### config.mk
export PLATFORM = asap7
export DESIGN_NAME = r88_intctl
export DESIGN_NICKNAME = d
export VERILOG_FILES = /design/src/rtl/r88_pkg.sv /design/src/rtl/r88_edge_det.sv /design/src/rtl/r88_intctl.sv
export SDC_FILE = /design/constraint.sdc
export NUM_CORES = 1
export LEC_CHECK = 0
export BUFFER_PORTS_ARGS = -buffer_cell BUFx2_ASAP7_75t_R
export CAP_MARGIN = 20
export CORE_UTILIZATION = 45
export CORNER = BC
export DETAILED_ROUTE_END_ITERATION = 12
export MAX_ROUTING_LAYER = M5
export PLACE_DENSITY = 0.67
export SLEW_MARGIN = 30
export SYNTH_ARGS = -nofsm -noshare
export SYNTH_HDL_FRONTEND = slang
export SYNTH_SLANG_ARGS = --single-unit
### constraint.sdc
# times in ps, capacitances in fF
create_clock -name sysClock -period 600 [get_ports sysClock]
set_input_delay 60 -clock sysClock [delete_from_list [all_inputs] [get_ports sysClock]]
set_output_delay 60 -clock sysClock [all_outputs]
set_load 0.5 [all_outputs]
### src/rtl/r88_pkg.sv
// r88_pkg: shared definitions for the Rocket88 interrupt controller.
// Latency: n/a (types, constants and a combinational helper only).
// Backpressure: n/a.
// Contents: register offsets within the 4-byte window, the "no source" vector
// value, the priority-encoder result type and the encoder function itself.
package r88_pkg;

   // Register offsets (extA[1:0]) inside the controller window.
   localparam logic [1:0] R88_IC_PEND   = 2'd0;
   localparam logic [1:0] R88_IC_MASK   = 2'd1;
   localparam logic [1:0] R88_IC_EDGE   = 2'd2;
   localparam logic [1:0] R88_IC_VECTOR = 2'd3;

   // VECTOR read value when nothing is both pending and enabled.
   localparam logic [7:0] R88_IC_VEC_NONE = 8'h80;

   typedef struct packed {
      logic       vld;
      logic [2:0] idx;
   } r88Prio_t;

   // Lowest set bit wins: bit 0 is the highest-priority source.
   function automatic r88Prio_t r88PrioEnc(input logic [7:0] vec);
      r88Prio_t res;
      res.vld = 1'b0;
      res.idx = 3'd0;
      for (int i = 7; i >= 0; i--) begin
         if (vec[i]) begin
            res.vld = 1'b1;
            res.idx = 3'(i);
         end
      end
      return res;
   endfunction

endpackage

### src/rtl/r88_edge_det.sv
// r88_edge_det: 1-bit source conditioner with rising-edge detection.
// Latency: level/rise are combinational from srcIn (or 2 cycles behind it when
//          R88_INTCTL_SYNC_EN is defined, which adds a 2-flop synchronizer).
// Backpressure: none; the source is sampled every cycle.
// Ports: clk/rst (async active-high), srcIn raw source, level conditioned
//        source, rise = level & ~previous level.
module r88_edge_det (
   input  logic clk,
   input  logic rst,
   input  logic srcIn,
   output logic level,
   output logic rise
);

`ifdef R88_INTCTL_SYNC_EN
   logic syncQ1;
   logic syncQ2;

   always_ff @(posedge clk or posedge rst) begin
      if (rst) begin
         syncQ1 <= 1'b0;
         syncQ2 <= 1'b0;
      end else begin
         syncQ1 <= srcIn;
         syncQ2 <= syncQ1;
      end
   end

   assign level = syncQ2;
`else
   // Source is already synchronous to clk.
   assign level = srcIn;
`endif

   logic prevQ;

   // History tracks the source unconditionally, so a later switch into edge
   // mode while the source is high does not see a phantom edge.
   always_ff @(posedge clk or posedge rst) begin
      if (rst) prevQ <= 1'b0;
      else     prevQ <= level;
   end

   assign rise = level & ~prevQ;

endmodule

### src/rtl/r88_intctl.sv
// r88_intctl: 8-source maskable interrupt + NMI controller for the Rocket88 core.
// Latency: reads combinational; irq registered one cycle after PEND&MASK changes;
//          nmiReq rises the cycle after an nmiSrc edge for NMI_PULSE cycles.
// Backpressure: none; bus accesses complete in the cycle they are presented.
// Ports: sysClock, resetReq (async active-high), extA/readMem/writeMem/dataIn bus
//        side, dataOut/dataOutEn read return, irqSrc[7:0] (bit 0 highest),
//        nmiSrc (rising edge), irq and nmiReq to the core.
// Build option: define R88_INTCTL_SYNC_EN to add 2-flop synchronizers on all sources.
// Parameters: BASE_ADDR must be 4-byte aligned; NMI_PULSE must be 1..15.
module r88_intctl
   import r88_pkg::*;
#(
   parameter logic [15:0] BASE_ADDR = 16'hFF00,
   parameter int          NMI_PULSE = 2
) (
   input  logic        sysClock,
   input  logic        resetReq,
   input  logic [15:0] extA,
   input  logic        readMem,
   input  logic        writeMem,
   input  logic [7:0]  dataIn,
   output logic [7:0]  dataOut,
   output logic        dataOutEn,
   input  logic [7:0]  irqSrc,
   input  logic        nmiSrc,
   output logic        irq,
   output logic        nmiReq
);

   logic [7:0] srcLvl;
   logic [7:0] srcRise;
   logic       nmiLvl;
   logic       nmiRise;

   logic [7:0] maskReg;
   logic [7:0] edgeReg;
   logic [7:0] edgePend;
   logic       rdPrev;
   logic [3:0] nmiCnt;

   // ------------------------------------------------------------------
   // Source conditioning
   // ------------------------------------------------------------------
   for (genvar g = 0; g < 8; g++) begin : gIrqDet
      r88_edge_det uDet (
         .clk   (sysClock),
         .rst   (resetReq),
         .srcIn (irqSrc[g]),
         .level (srcLvl[g]),
         .rise  (srcRise[g])
      );
   end

   r88_edge_det uNmiDet (
      .clk   (sysClock),
      .rst   (resetReq),
      .srcIn (nmiSrc),
      .level (nmiLvl),
      .rise  (nmiRise)
   );

   // nmiLvl is only consumed through the edge detector's rise output.
   logic nmiLvlUnused;
   assign nmiLvlUnused = nmiLvl;

   // ------------------------------------------------------------------
   // Decode and pending / priority
   // ------------------------------------------------------------------
   logic       hit;
   logic [1:0] regOff;
   logic       wrHit;
   logic       ackStb;

   assign hit    = (extA[15:2] == BASE_ADDR[15:2]);
   assign regOff = extA[1:0];
   assign wrHit  = writeMem & hit;
   // A combined read+write strobe performs only the write, so no ack.
   assign ackStb = readMem & ~writeMem & ~rdPrev & hit & (regOff == R88_IC_VECTOR);

   logic [7:0] pend;
   logic [7:0] active;
   r88Prio_t   prio;
   logic [7:0] vector;

   // Level-mode bits reflect the live source; edge-mode bits the latched pend.
   assign pend   = (edgeReg & edgePend) | (~edgeReg & srcLvl);
   assign active = pend & maskReg;
   assign prio   = r88PrioEnc(active);
   assign vector = prio.vld ? {5'b00000, prio.idx} : R88_IC_VEC_NONE;

   logic [7:0] ackClr;
   logic [7:0] w1cClr;
   logic [7:0] edgeSet;
   logic [7:0] edgePendNxt;

   always_comb begin
      ackClr = 8'h00;
      // Level sources are never cleared by an acknowledge.
      if (ackStb && prio.vld && edgeReg[prio.idx]) ackClr[prio.idx] = 1'b1;
   end

   assign w1cClr      = (wrHit && regOff == R88_IC_PEND) ? dataIn : 8'h00;
   assign edgeSet     = edgeReg & srcRise;
   // Set has priority over any clear arriving on the same edge.
   assign edgePendNxt = edgeSet | (edgePend & ~(w1cClr | ackClr));

   // ------------------------------------------------------------------
   // Read return
   // ------------------------------------------------------------------
   always_comb begin
      dataOut   = 8'h00;
      dataOutEn = 1'b0;
      if (readMem && hit) begin
         dataOutEn = 1'b1;
         case (regOff)
            R88_IC_PEND:   dataOut = pend;
            R88_IC_MASK:   dataOut = maskReg;
            R88_IC_EDGE:   dataOut = edgeReg;
            R88_IC_VECTOR: dataOut = vector;
            default:       dataOut = 8'h00;
         endcase
      end
   end

   // ------------------------------------------------------------------
   // Register file, irq, read-strobe history
   // ------------------------------------------------------------------
   always_ff @(posedge sysClock or posedge resetReq) begin
      if (resetReq) begin
         maskReg  <= 8'h00;
         edgeReg  <= 8'h00;
         edgePend <= 8'h00;
         rdPrev   <= 1'b0;
         irq      <= 1'b0;
      end else begin
         if (wrHit && regOff == R88_IC_MASK) maskReg <= dataIn;
         if (wrHit && regOff == R88_IC_EDGE) edgeReg <= dataIn;
         edgePend <= edgePendNxt;
         rdPrev   <= readMem;
         irq      <= |active;
      end
   end

   // ------------------------------------------------------------------
   // NMI pulse stretcher (retriggerable, not maskable)
   // ------------------------------------------------------------------
   always_ff @(posedge sysClock or posedge resetReq) begin
      if (resetReq) begin
         nmiCnt <= 4'd0;
      end else if (nmiRise) begin
         nmiCnt <= 4'(NMI_PULSE);
      end else if (nmiCnt != 4'd0) begin
         nmiCnt <= nmiCnt - 4'd1;
      end
   end

   // Driven straight from the counter flops so reset drops it at once.
   assign nmiReq = (nmiCnt != 4'd0);

endmodule

== Word level (Yosys, flattened, before mapping) ==
Cells that the tools add are included.

* Register bits after elaboration: 39
* Bits of input ports: 37
* Logic and storage cells: 88

* $add $sub $neg: 1
* Order comparisons: 2
* Eq/ne operators: 4
* Muxes and demuxes: 20
* Bitwise operators: 35
* Reduce and logical (&&, ||, !) cells: 11

{| class="wikitable"
|+ Operators with widths
! kind !! number
|-
| $and 8x8->8 || 5
|-
| $mux 4 || 10
|-
| $mux 8 || 4
|-
| $pmux 8 s4 || 1
|-
| $or 8x8->8 || 3
|-
| $not 8->8 || 2
|-
| $and 1x1->1 || 14
|-
| $eq 14x14->1 const B || 1
|-
| $not 1->1 || 11
|-
| $reduce_or 8->1 || 1
|-
| $logic_and 1x1->1 || 7
|-
| $eq 2x2->1 const B || 2
|-
| $lt 3x4->1 const B || 1
|-
| $reduce_bool 4->1 || 1
|-
| $sub 4x1->4 const B || 1
|-
| $bmux 1 s3 || 1
|-
| $demux 1 s3 || 1
|-
| $ge 3x1->1 const B || 1
|-
| $mux 1 || 3
|-
| $eq 2x1->1 const B || 1
|-
| $logic_not 2->1 || 1
|-
| $reduce_bool 2->1 || 1
|}

== Depth between registers and ports, before layout ==
Gate-level depths: netlist of run 1.

* Word-level depth: 21
* Gate-level depth with buffers: 9
* Gate-level depth less buffers: 9

== Cells and area by module ==
Synthesis of run 1 repeated with hierarchy kept, for this count alone.

* Cell total of the unflattened synthesis: 293
* Area, all modules: 38.593 µm²

{| class="wikitable"
|+ Modules (own cells, without submodules)
! module !! instances !! cells each !! area an instance (µm²)
|-
| r88_intctl || 1 || 248 || 32.426
|-
| r88_edge_det || 9 || 5 || 0.685
|}

== Least setup slack after synthesis of run 1 ==
OpenSTA, ideal clock, no wires.

* Path type: reg-to-output
* Start point: register edgeReg[6]
* End point: output port dataOut[0]
* Arrival: 188.6 ps
* Required time: 540.0 ps
* Slack: 351.4 ps
* Cell stages (with the launch flop): 8
* Cells stage by stage: DFFASRHQNx1 -> OR2x2 -> AO21x2 -> AO21x1 -> AO221x1 -> BUFx6f -> OA211x2 -> OA21x2

* Longest elaborated chain between the ends: 14
* Elaborated cells between the ends (all ways): 15
* Classes of those cells: mux: 10; bitwise: 5

{| class="wikitable"
|+ RTL lines
! element !! RTL line !! RTL
|-
| start: declaration || r88_intctl.sv:36 || <nowiki>logic [7:0] edgeReg;</nowiki>
|-
| start signal: assignment || r88_intctl.sv:137 || <nowiki>if (wrHit && regOff == R88_IC_EDGE) edgeReg <= dataIn;</nowiki>
|-
| $not 8->8 || r88_intctl.sv:86 || <nowiki>assign pend = (edgeReg & edgePend) | (~edgeReg & srcLvl);</nowiki>
|-
| $and 8x8->8 || r88_intctl.sv:86 ||
|-
| $or 8x8->8 * || r88_intctl.sv:86 ||
|-
| $and 8x8->8 * || r88_intctl.sv:87 || <nowiki>assign active = pend & maskReg;</nowiki>
|-
| $mux 4 * (7 in a row) || r88_pkg.sv:28 || <nowiki>if (vec[i]) begin</nowiki>
|-
| $mux 8 * || r88_intctl.sv:89 || <nowiki>assign vector = prio.vld ? {5'b00000, prio.idx} : R88_IC_VEC_NONE;</nowiki>
|-
| $pmux 8 s4 * || r88_intctl.sv:115 || <nowiki>case (regOff)</nowiki>
|-
| $mux 8 * || r88_intctl.sv:113 || <nowiki>if (readMem && hit) begin</nowiki>
|-
| end: declaration || r88_intctl.sv:22 || <nowiki>output logic [7:0] dataOut,</nowiki>
|}

Every way passes the cells marked *; elsewhere a longest branch is shown, timed or not.

== Final worst setup path of run 1 ==
* Start point: register edgeReg[4]
* End point: output port dataOut[0]

* Longest elaborated chain between the ends: 12
* Elaborated cells between the ends (all ways): 13
* Classes of those cells: mux: 8; bitwise: 5

{| class="wikitable"
|+ RTL lines
! element !! RTL line
|-
| $not 8->8 || r88_intctl.sv:86
|-
| $and 8x8->8 || r88_intctl.sv:86
|-
| $or 8x8->8 * || r88_intctl.sv:86
|-
| $and 8x8->8 * || r88_intctl.sv:87
|-
| $mux 4 * (5 in a row) || r88_pkg.sv:28
|-
| $mux 8 * || r88_intctl.sv:89
|-
| $pmux 8 s4 * || r88_intctl.sv:115
|-
| $mux 8 * || r88_intctl.sv:113
|}

Marked as above.

==> results of run 1 <==
layer usage:
metal  track usage (%)  up-vias
M2                18.5     1461
M4                2.01       37
M6                   -        0
M7                   -        -
M3                15.7      134
M5                2.33        0
M1                   -     1031
registers in the layout, indices dropped and copies added (netlist names):
name and flops:
edgePend 8, edgeReg 8, gIrqDet.uDet.prevQ 8, irq 1
maskReg 8, nmiCnt 4, rdPrev 1, uNmiDet.prevQ 1
final cells by class:
cell class	instances	area, sq um	area share (%)
timing repair buffer	47	3.43	8.16
tap	64	1.87	4.45
clock buffer	5	0.365	0.868
sequential	39	14.8	35.2
clock inverter	3	0.277	0.660
tie	39	1.71	4.06
multi-input combinational	184	18.3	43.7
inverter	27	1.21	2.88
power by group through the flow:
stage	registers [mW]	clock network, mW	logic, mW
final	0.0904	0.0531	0.0292
after global routing	0.0909	0.0562	0.0310
after CTS	0.0904	0.0536	0.0293
after detailed placement	0.0929	0	0.0292
after global placement	0.0929	0	0.0290
after floorplan	0.0923	0	0.0189
through the flow:
stage	worst slack, ps	hold WS [ps]	instances	power [mW]
5_1_grt	262	12.7	408	0.178
4_1_cts	269	15.0	408	0.173
2_1_floorplan	351	40.5	298	0.111
3_3_place_gp	311	42.1	400	0.122
3_5_place_dp	310	42.2	400	0.122
6_report	269	14.9	408	0.173
critical path, stage by stage, from the launching register on:
cell and delay, ps:
DFFASRHQNx1 62, OR2x2 24, AO21x1 21, AND3x1 18
AO221x1 41, OA211x2 32, OA21x2 17, BUFx2 13
worst max-delay path by stage:
stage / from / endpoint
5_1_grt: edgeReg[6] / dataOut[0]
6_report: edgeReg[4] / dataOut[0]
4_1_cts: edgeReg[6] / dataOut[0]
3_3_place_gp: irqSrc[4] / dataOut[0]
2_1_floorplan: edgeReg[6] / dataOut[0]
3_5_place_dp: irqSrc[4] / dataOut[0]
layout by cell type, fill, tap and decap left out, types with 3 or more instances in the layout:
master and instances:
INVx1 25, NAND2x1 42, AND2x2 8, AO32x1 4, BUFx2 52, AOI21x1 12, AND4x1 8, OR3x1 3
OAI22x1 4, OR2x2 8, NOR2x1 7, OR4x1 6, AO21x1 22, DFFASRHQNx1 39, AND3x1 13, TIEHIx1 39
OA21x2 26, OA211x2 8
logic make-up (layout without fill, tap and decap cells):
family	Yosys count	after routing	share of synthesized area, %
and+or+nand+nor	99	99	25.6
AOI/OAI and AO/OA	85	85	26.5
DFF	39	39	42.1
buffers and inverters	36	82	5.64
other	1	39	0.124
==> results.tsv, run 1 <==
stage	metric	value	unit
timing	RSZ-0062 raised after global routing	false	
run_status	run status	finished clean	
layout	final net count	380	
clock_network	Post-CTS Repair Setup Buffers	0	
power	leakage power	24.3	nW
setup_path	r2r worst-path depth	7	
floorplan	core area	76.0	sq um
drt	Top Layer Used	M5	
layout	design area	42.0	sq um
synthesis	Cells after Synth	260	
grt	all-layer global routing usage	10.3	%
layout	Filler cells	461	
drt	drt drc	0	
setup_path	Critical Path End Type	primary output	
drt	Vias	2663	
setup_path	reg2reg start	edgeReg[2]	
drt	WL/cell	1.80	um
drt	First-pass DRT Iterations	2	
clock_network	clk sink count	39	
grt	largest net degree at the start of global routing	40	
floorplan	starting density of the core	46.2	%
power	Cell Pwr Density	4110	nW/um^2
timing	final period utilization	55.2	%
placed_design	post-DP HPWL	555	um
flow_run	Max-Cap Viols	0	
synthesis	Yosys reg bits	39	
setup_path	critical path class	reg2out	
clock_network	CTS buffer count	5	
synthesis	synthesized area per cell	0.135	sq um
synthesis	count leader, synth	NAND2x1	
timing	Post-Route Skew	4.18	ps
placed_design	Placed Area	41.3	sq um
drt	Routed WL	733	um
synthesis	synth unique cells	32	
grt	first-pass GRT wire length	1230	um
min_path	hold endpoint	rdPrev	
timing	Worst slew margin	59.4	%
power	Switching Share	34.4	%
timing	maximum clock rate	3020	MHz
layout	Final Core Density	55.2	%
layout	Synth-to-Final Area Change	19.4	%
setup_path	worst reg2reg path endpoint	edgePend[4]	
synthesis	Yosys top cell by area	DFFASRHQNx1	
drt	DR vias/cell	6.53	
clock_network	root buffer cell	BUFx2	
timing	Final Max Tran Viols	0	
setup_path	crit path launch type	register	
synthesis	top area cells in the synthesized netlist	DFFASRHQNx1 (42%), NAND2x1 (10%), OA21x2 (7.5%)	
grt	vias in the first global route	2581	
synthesis	Synth top area share	42.1	%
layout	ant diodes	0	
drt	Detailed Route Iter0 Violations	57	
min_path	hold depth	1	
floorplan	Total Die Area	117	sq um
clock_network	cts repair resizes	0	
timing	Fin. Hold Viols	0	
grt	GR Overflow Total	0	
placed_design	Port Buf Inserts	47	
drt	M2 WL	303	um
synthesis	Post-synth ARST share	100	%
layout	share of layout cells above drive strength 1	32.8	%
power	Int Power	113	uW
setup_path	Worst Path Required	540	ps
floorplan	die span in y	10.8	um
synthesis	synth warn	1	
min_path	hold path start	readMem	
floorplan	I/O pins	48	
setup_path	FF-to-FF setup slack	342	ps
drt	wire length on M4	44	um
synthesis	most common library cells after synthesis	NAND2x1 (42), DFFASRHQNx1 (39), INVx1 (26), OA21x2 (26), AO21x1 (22)	
floorplan	FP Rows	32	
power	Comb power frac	16.9	%
synthesis	register area share after synthesis	42.1	%
timing	final setup violation count	0	
timing	setup TNS	0	ps
clock_network	clk slew on worst S/H paths	32	ps
synthesis	synthesized area	35.2	sq um
clock_network	Hold Buf Count CTS	0	
synthesis	Most used DFF post-synth	DFFASRHQNx1	
power	Sw Pwr	59.4	uW
power	sequential share of power	52.3	%
timing	Least-Margin Pin Slew	130	ps
setup_path	Data arrival, critical path	271	ps
setup_path	critical-path maximum fanout	8	
timing	min Tclk post-route	331	ps
power	peak supply drop	0.000987	V
drt	ANT nets after route	0	
clock_network	Clock Latency Late Sink	41	ps
clock_network	Clock Path Buffers	2	
clock_network	CTS tree	done	
min_path	Hold Path Class	in2reg	
placed_design	Routability Congestion	0.596	
floorplan	die width	10.8	um
drt	M3 Routed Length	357	um
clock_network	H-Tree Depth	2	
power	clock power share	30.7	%
(Power assumes the default switching activity.)
==> run 2: changes to the inputs <==
--- a/config.mk
+++ b/config.mk
@@ -11,7 +11,7 @@
 export CORNER = BC
 export DETAILED_ROUTE_END_ITERATION = 12
 export MAX_ROUTING_LAYER = M5
-export PLACE_DENSITY = 0.67
+export PLACE_DENSITY = 0.69
 export SLEW_MARGIN = 30
 export SYNTH_ARGS = -nofsm -noshare
 export SYNTH_HDL_FRONTEND = slang
==> constraint.sdc (replaced) <==
# times in ps, capacitances in fF
create_clock -name sysClock -period 300 [get_ports sysClock]
set_input_delay 30 -clock sysClock [delete_from_list [all_inputs] [get_ports sysClock]]
set_output_delay 30 -clock sysClock [all_outputs]
set_load 0.5 [all_outputs]
==> run 2 against run 1 <==
Compared with the run above:
- first-iteration DRC count shrank 32%
- combinational power is 120% higher
- global-route usage shrank 0.45 points
- sequential share of layout area decreased by 2.1 points
- wire length shrank 0.14%
- clock power rose by 140%
- clock skew is 0.52 ps lower
- register-to-register slack got worse by 290 ps
- critical path depth unchanged
- core utilization is 3.5 points higher
- critical path type unchanged
- highest routed layer unchanged
==> results.tsv, run 2 (same netlist as run 1, synthesis figures left out) <==
stage	metric	value	unit	change
drt	M3 Routed Length	358	um	+0.28%
layout	most used cells in the layout excluding fill and tap cells	BUFx2 (72), NAND2x1 (42), DFFASRHQNx1 (39), TIEHIx1 (39)		
timing	Least-Margin Pin Slew	126	ps	-4.00 ps
grt	vias in the first global route	2543		-1.5%
layout	area of the multi-input gates	18.3	sq um	unchanged
layout	ant diodes	0		unchanged
setup_path	reg2reg start	edgeReg[0]		
grt	GR Overflow Total	0		unchanged
layout	Filler cells	433		-6.1%
clock_network	CTS buffer count	5		unchanged
drt	drt drc	0		unchanged
setup_path	Worst Path Required	270	ps	-270 ps
power	Comb power frac	17.3	%	+0.4 points
clock_network	CTS tree	done		
floorplan	core area	76.0	sq um	unchanged
drt	First-pass DRT Iterations	4		+2
timing	final period utilization	96.9	%	
power	Int Power	263	uW	+130%
grt	all-layer global routing usage	9.80	%	-0.45 points
setup_path	crit path launch type	register		
layout	Seq. cell area	14.8	sq um	unchanged
setup_path	worst reg2reg path endpoint	edgePend[4]		
drt	DR vias/cell	6.42		-1.7%
placed_design	Routability Congestion	0.623		+4.5%
clock_network	clk sink count	39		unchanged
layout	final net count	412		+8.4%
setup_path	Data arrival, critical path	261	ps	-10 ps
timing	Worst slew margin	60.7	%	+1.3 points
setup_path	critical path class	reg2out		
floorplan	die span in y	10.8	um	unchanged
timing	Fin. Hold Viols	0		unchanged
power	Tot Pwr	374	uW	+120%
power	peak supply drop	0.00238	V	+140%
floorplan	I/O pins	48		unchanged
timing	Post-Route Skew	3.66	ps	-0.521 ps
layout	commonest non-fill, non-tap cell in the layout	BUFx2		
floorplan	FP Rows	32		unchanged
timing	min Tclk post-route	291	ps	
power	leakage power	26.5	nW	+9.2%
drt	WL/cell	1.66	um	-7.4%
power	sequential share of power	48.3	%	-4.0 points
clock_network	clk slew on worst S/H paths	27	ps	-4 ps
timing	maximum clock rate	3440	MHz	
min_path	hold endpoint	maskReg[2]		
setup_path	r2r worst-path depth	7		unchanged
grt	first-pass GRT wire length	1180	um	-4.3%
timing	setup TNS	0	ps	unchanged
setup_path	critical-path maximum fanout	8		unchanged
drt	ANT nets after route	0		unchanged
floorplan	starting density of the core	46.2	%	unchanged
power	Switching Share	29.6	%	-4.8 points
drt	Detailed Route Iter0 Violations	39		-32%
flow_run	Max-Cap Viols	0		unchanged
setup_path	Critical Path End Type	primary output		
min_path	hold path start	dataIn[2]		
clock_network	Clock Path Buffers	2		unchanged
floorplan	Total Die Area	117	sq um	unchanged
floorplan	die width	10.8	um	unchanged
placed_design	Port Buf Inserts	47		unchanged
power	Cell Pwr Density	8360	nW/um^2	+100%
grt	largest net degree at the start of global routing	21		-48%
layout	Synth-to-Final Area Change	27.1	%	
timing	RSZ-0062 raised after global routing	false		
timing	final setup violation count	0		unchanged
run_status	run status	finished clean		
clock_network	Clock Latency Late Sink	40	ps	about the same
clock_network	H-Tree Depth	2		unchanged
power	Sw Pwr	111	uW	+86%
clock_network	root buffer cell	BUFx2		
layout	share of layout cells above drive strength 1	38.3	%	+5.4 points
min_path	Hold Path Class	in2reg		
timing	Final Max Tran Viols	0		unchanged
setup_path	FF-to-FF setup slack	53	ps	-289 ps
placed_design	post-DP HPWL	545	um	-1.9%
min_path	hold depth	2		+1
drt	M2 WL	284	um	-6.3%
drt	wire length on M4	58	um	+32%
drt	Routed WL	732	um	-0.14%
power	clock power share	34.4	%	+3.7 points
drt	Vias	2823		+6.0%
clock_network	cts repair resizes	0		unchanged
-- run 2: changes by cell type in the layout (fill, tap and decap cells not counted), sizes merged --
cell | previous run | this run
BUF | 52 | 86
INV | 30 | 28
-- run 2: repair_timing --
item | 4_1_cts | 5_1_grt
hold buffers | 13 | 7
setup buffers | 0 | 10
hold endpoints to repair | 11 | 7
setup endpoints to repair | 0 | 1
-- run 2: worst max-delay path by stage --
stage	start	to	cells after the start	slack, ps
2_1_floorplan	edgeReg[6]	edgePend[4]	8	72
3_3_place_gp	edgeReg[6]	dataOut[0]	7	56
3_5_place_dp	edgeReg[6]	dataOut[0]	7	53
4_1_cts	edgeReg[6]	dataOut[0]	7	6
5_1_grt	edgeReg[5]	dataOut[0]	7	0.8
6_report	edgeReg[5]	dataOut[0]	7	9
-- run 2: layout make-up --
| type | instances | share of cell area (%) |
|---|---|---|
| clock buffers | 7 | 1.73 |
| clock inverters | 1 | 0.163 |
| inverters | 27 | 2.68 |
| multi-input cells | 184 | 41.1 |
| flip-flops and latches | 39 | 33.1 |
| well taps | 64 | 4.18 |
| tie cells | 39 | 3.82 |
| repair buffers | 79 | 13.3 |
-- run 2: routing by layer --
layer  GRT usage [%]  vias up  part of all wire [%]
M1                 -     1095                     -
M2              17.2     1534                    39
M3              15.0      156                    49
M4              1.91       38                   7.9
M5              2.71        0                   4.2
M6                 -        0                     0
M7                 -        -                     0
-- run 2: power by group through the flow --
| stage | Clock, mW | Sequential (mW) | Combinational [mW] |
|---|---|---|---|
| floorplan | 0 | 0.185 | 0.0378 |
| detailed placement | 0 | 0.186 | 0.0589 |
| global placement | 0 | 0.185 | 0.0588 |
| global route | 0.136 | 0.181 | 0.0682 |
| CTS | 0.130 | 0.180 | 0.0628 |
| finish | 0.129 | 0.180 | 0.0646 |
-- run 2: worst max-delay path, stage by stage (launching register included) --
cell and delay, ps:
DFFASRHQNx1 60, NAND2x1 21, AOI21x1 15, AO21x1 22, AO221x1 40, OA211x2 31, OA21x2 17, BUFx2 13
-- run 2: per-stage QoR --
| stage | utilization [%] | hold WS (ps) | cell area (sq um) | instances | setup WS [ps] |
|---|---|---|---|---|---|
| after floorplan | - | 20.0 | 36.8 | 298 | 72.1 |
| after global placement | 54.6 | 32.7 | 41.5 | 402 | 56.2 |
| after detailed placement | 54.6 | 32.8 | 41.5 | 402 | 53.4 |
| after CTS | 56.9 | 0.0856 | 43.3 | 423 | 6.05 |
| after global routing | 58.7 | 1.65 | 44.7 | 440 | 0.824 |
| final | 58.7 | 3.74 | 44.7 | 440 | 9.16 |
==> run 3: changes to the inputs <==
--- a/config.mk
+++ b/config.mk
@@ -11,7 +11,7 @@
 export CORNER = BC
 export DETAILED_ROUTE_END_ITERATION = 12
 export MAX_ROUTING_LAYER = M5
-export PLACE_DENSITY = 0.69
+export PLACE_DENSITY = 0.76
 export SLEW_MARGIN = 30
 export SYNTH_ARGS = -nofsm -noshare
 export SYNTH_HDL_FRONTEND = slang
==> run 3 against run 2 <==
Compared with the run above:
- critical path depth unchanged
- sequential power about the same
- clock-buffer cell count unchanged
- sequential cell count unchanged
- setup slack worse by 3.0 ps
- combinational power down 0.6%
- clock power about the same
- non-clock buffer count down 10
- hold slack worse by 2.1 ps
==> results.tsv, run 3 (same netlist as run 1, synthesis figures left out) <==
stage	metric	value	unit	change
run_status	run status	finished clean		
grt	vias in the first global route	2561		+0.71%
layout	ant diodes	0		unchanged
floorplan	die span in y	10.8	um	unchanged
drt	First-pass DRT Iterations	4		unchanged
setup_path	CP top delay family	compound AO/OA/AOI/OAI gates		
clock_network	root buffer cell	BUFx2		
min_path	hold path start	irqSrc[1]		
layout	Filler cells	421		-2.8%
timing	Worst slew margin	63.3	%	+2.6 points
clock_network	H-Tree Depth	2		unchanged
timing	min Tclk post-route	294	ps	+3.00 ps
setup_path	worst reg2reg path endpoint	edgePend[4]		
power	clock power share	34.3	%	about the same
grt	first-pass GRT wire length	1190	um	+1.0%
clock_network	clk slew on worst S/H paths	27	ps	about the same
setup_path	critical path class	reg2out		
layout	commonest non-fill, non-tap cell in the layout	BUFx2		
timing	Post-Route Skew	3.02	ps	-0.637 ps
floorplan	Total Die Area	117	sq um	unchanged
power	Cell Pwr Density	8480	nW/um^2	+1.4%
timing	Least-Margin Pin Slew	118	ps	-8.34 ps
clock_network	clk sink count	39		unchanged
power	Int Power	262	uW	-0.28%
clock_network	cts repair resizes	0		unchanged
clock_network	Clock Path Buffers	2		unchanged
drt	Detailed Route Iter0 Violations	51		+31%
floorplan	FP Rows	32		unchanged
floorplan	I/O pins	48		unchanged
layout	most used cells in the layout excluding fill and tap cells	BUFx2 (69), NAND2x1 (42), DFFASRHQNx1 (39), TIEHIx1 (39)		
timing	Final Max Tran Viols	0		unchanged
placed_design	Port Buf Inserts	47		unchanged
setup_path	reg2reg start	edgeReg[6]		
power	Comb power frac	17.3	%	about the same
min_path	hold endpoint	gIrqDet[1].uDet.prevQ		
placed_design	Routability Congestion	0.630		+1.1%
drt	ANT nets after route	0		unchanged
setup_path	FF-to-FF setup slack	51	ps	-2 ps
timing	Fin. Hold Viols	0		unchanged
drt	drt drc	0		unchanged
min_path	hold depth	2		unchanged
drt	Vias	2732		-3.2%
timing	final period utilization	97.9	%	+1.0 points
layout	Final Non-Filler Cells	430		-2.3%
grt	all-layer global routing usage	9.94	%	+0.14 points
setup_path	crit path launch type	register		
power	peak supply drop	0.00247	V	+3.8%
setup_path	critical-path maximum fanout	8		unchanged
timing	Final WS setup	6.16	ps	-3.00 ps
setup_path	Critical Path End Type	primary output		
grt	GRT Max-Usage Layer	M2		
power	Sw Pwr	109	uW	-1.0%
floorplan	core area	76.0	sq um	unchanged
setup_path	Largest stage delay, worst path	60	ps	about the same
grt	M4 Resource Use GR	1.84	%	-0.067 points
grt	global routing usage on M2	17.6	%	+0.44 points
power	leakage power	25.7	nW	-3.2%
layout	share of layout cells above drive strength 1	36.6	%	-1.7 points
setup_path	CP max-delay cell	DFFASRHQNx1		
clock_network	Clock Latency Late Sink	39	ps	about the same
floorplan	starting density of the core	46.2	%	unchanged
setup_path	r2r worst-path depth	7		unchanged
placed_design	post-DP HPWL	559	um	+2.6%
floorplan	die width	10.8	um	unchanged
setup_path	CP Cell Sequence	OR2x2 > AO21x1 > AND3x1 > AO221x1 > OA211x2 > OA21x2 > BUFx2		
timing	maximum clock rate	3400	MHz	-1.0%
setup_path	sum of buffers and inverters on the critical path	1		unchanged
timing	RSZ-0062 raised after global routing	false		
setup_path	Data arrival, critical path	264	ps	+3 ps
grt	M3 usage in global routing	15.2	%	+0.18 points
layout	final net count	402		-2.4%
clock_network	CTS buffer count	5		unchanged
grt	largest net degree at the start of global routing	22		+4.8%
placed_design	dpl cells	402		unchanged
setup_path	Worst Path Required	270	ps	about the same
power	sequential share of power	48.4	%	about the same
drt	DR vias/cell	6.35		-0.97%
grt	GR Overflow Total	0		unchanged
layout	Synth-to-Final Area Change	24.7	%	
drt	Routed WL	733	um	+0.14%
timing	final setup violation count	0		unchanged
timing	setup TNS	0	ps	unchanged
flow_run	Max-Cap Viols	0		unchanged
drt	WL/cell	1.70	um	+2.5%
min_path	Hold Path Class	in2reg		
placed_design	pre-CTS setup slack	53.3	ps	-0.116 ps
clock_network	CTS tree	done		
power	Switching Share	29.4	%	-0.16 points
run 3: cell type report:
cell class	count	area [sq um]	share of cell area (%)
Multi-Input combinational cell	184	18.3	41.8
Sequential cell	39	14.8	33.7
Timing Repair Buffer	69	5.10	11.6
Tap cell	64	1.87	4.26
Tie cell	39	1.71	3.89
Inverter	27	1.20	2.73
Clock buffer	7	0.773	1.76
Clock inverter	1	0.0729	0.166
run 3: through the flow:
| stage | total power, mW | hold slack (ps) | util [%] | cell area (sq um) |
|---|---|---|---|---|
| global placement | 0.244 | 32.6 | 54.6 | 41.5 |
| detailed placement | 0.244 | 32.8 | 54.6 | 41.5 |
| floorplan | 0.222 | 20.0 | - | 36.8 |
| CTS | 0.373 | 0.0197 | 56.8 | 43.2 |
| finish | 0.372 | 1.63 | 57.6 | 43.8 |
| global route | 0.382 | 0.382 | 57.6 | 43.8 |
run 3: power groups by stage:
stage	sequential (mW)	clock (mW)	combinational, mW
2_1_floorplan	0.185	0	0.0378
3_3_place_gp	0.185	0	0.0587
3_5_place_dp	0.185	0	0.0591
4_1_cts	0.180	0.130	0.0628
5_1_grt	0.181	0.133	0.0680
6_report	0.180	0.128	0.0642
run 3: worst max path at each step:
stage / end / depth (start not counted) / from
floorplan: edgePend[4] / 8 / edgeReg[6]
global placement: dataOut[0] / 7 / edgeReg[6]
detailed placement: dataOut[0] / 7 / edgeReg[6]
CTS: dataOut[0] / 7 / edgeReg[6]
global route: dataOut[0] / 7 / edgeReg[4]
finish: dataOut[0] / 7 / edgeReg[4]
run 3: per-layer routing:
layer  vias up  routed length [um]
M7           -                   0
M1        1075                   -
M5           0                  33
M3         151                 369
M2        1469                 271
M6           0                   0
M4          37                  59
run 3: worst register-to-register path, stage by stage, from the launching register on:
cell	delay, ps
DFFASRHQNx1	59
OR2x2	22
AO21x2	21
AO21x1	21
AO221x1	40
OR4x1	35
OR4x1	28
AO32x1	23
run 3: timing repair:
action / 4_1_cts / 5_1_grt
setup buffers: 0 / 3
setup endpoints to repair: 0 / 1
endpoints found under the hold margin: 10 / 5
hold buffers: 12 / 5
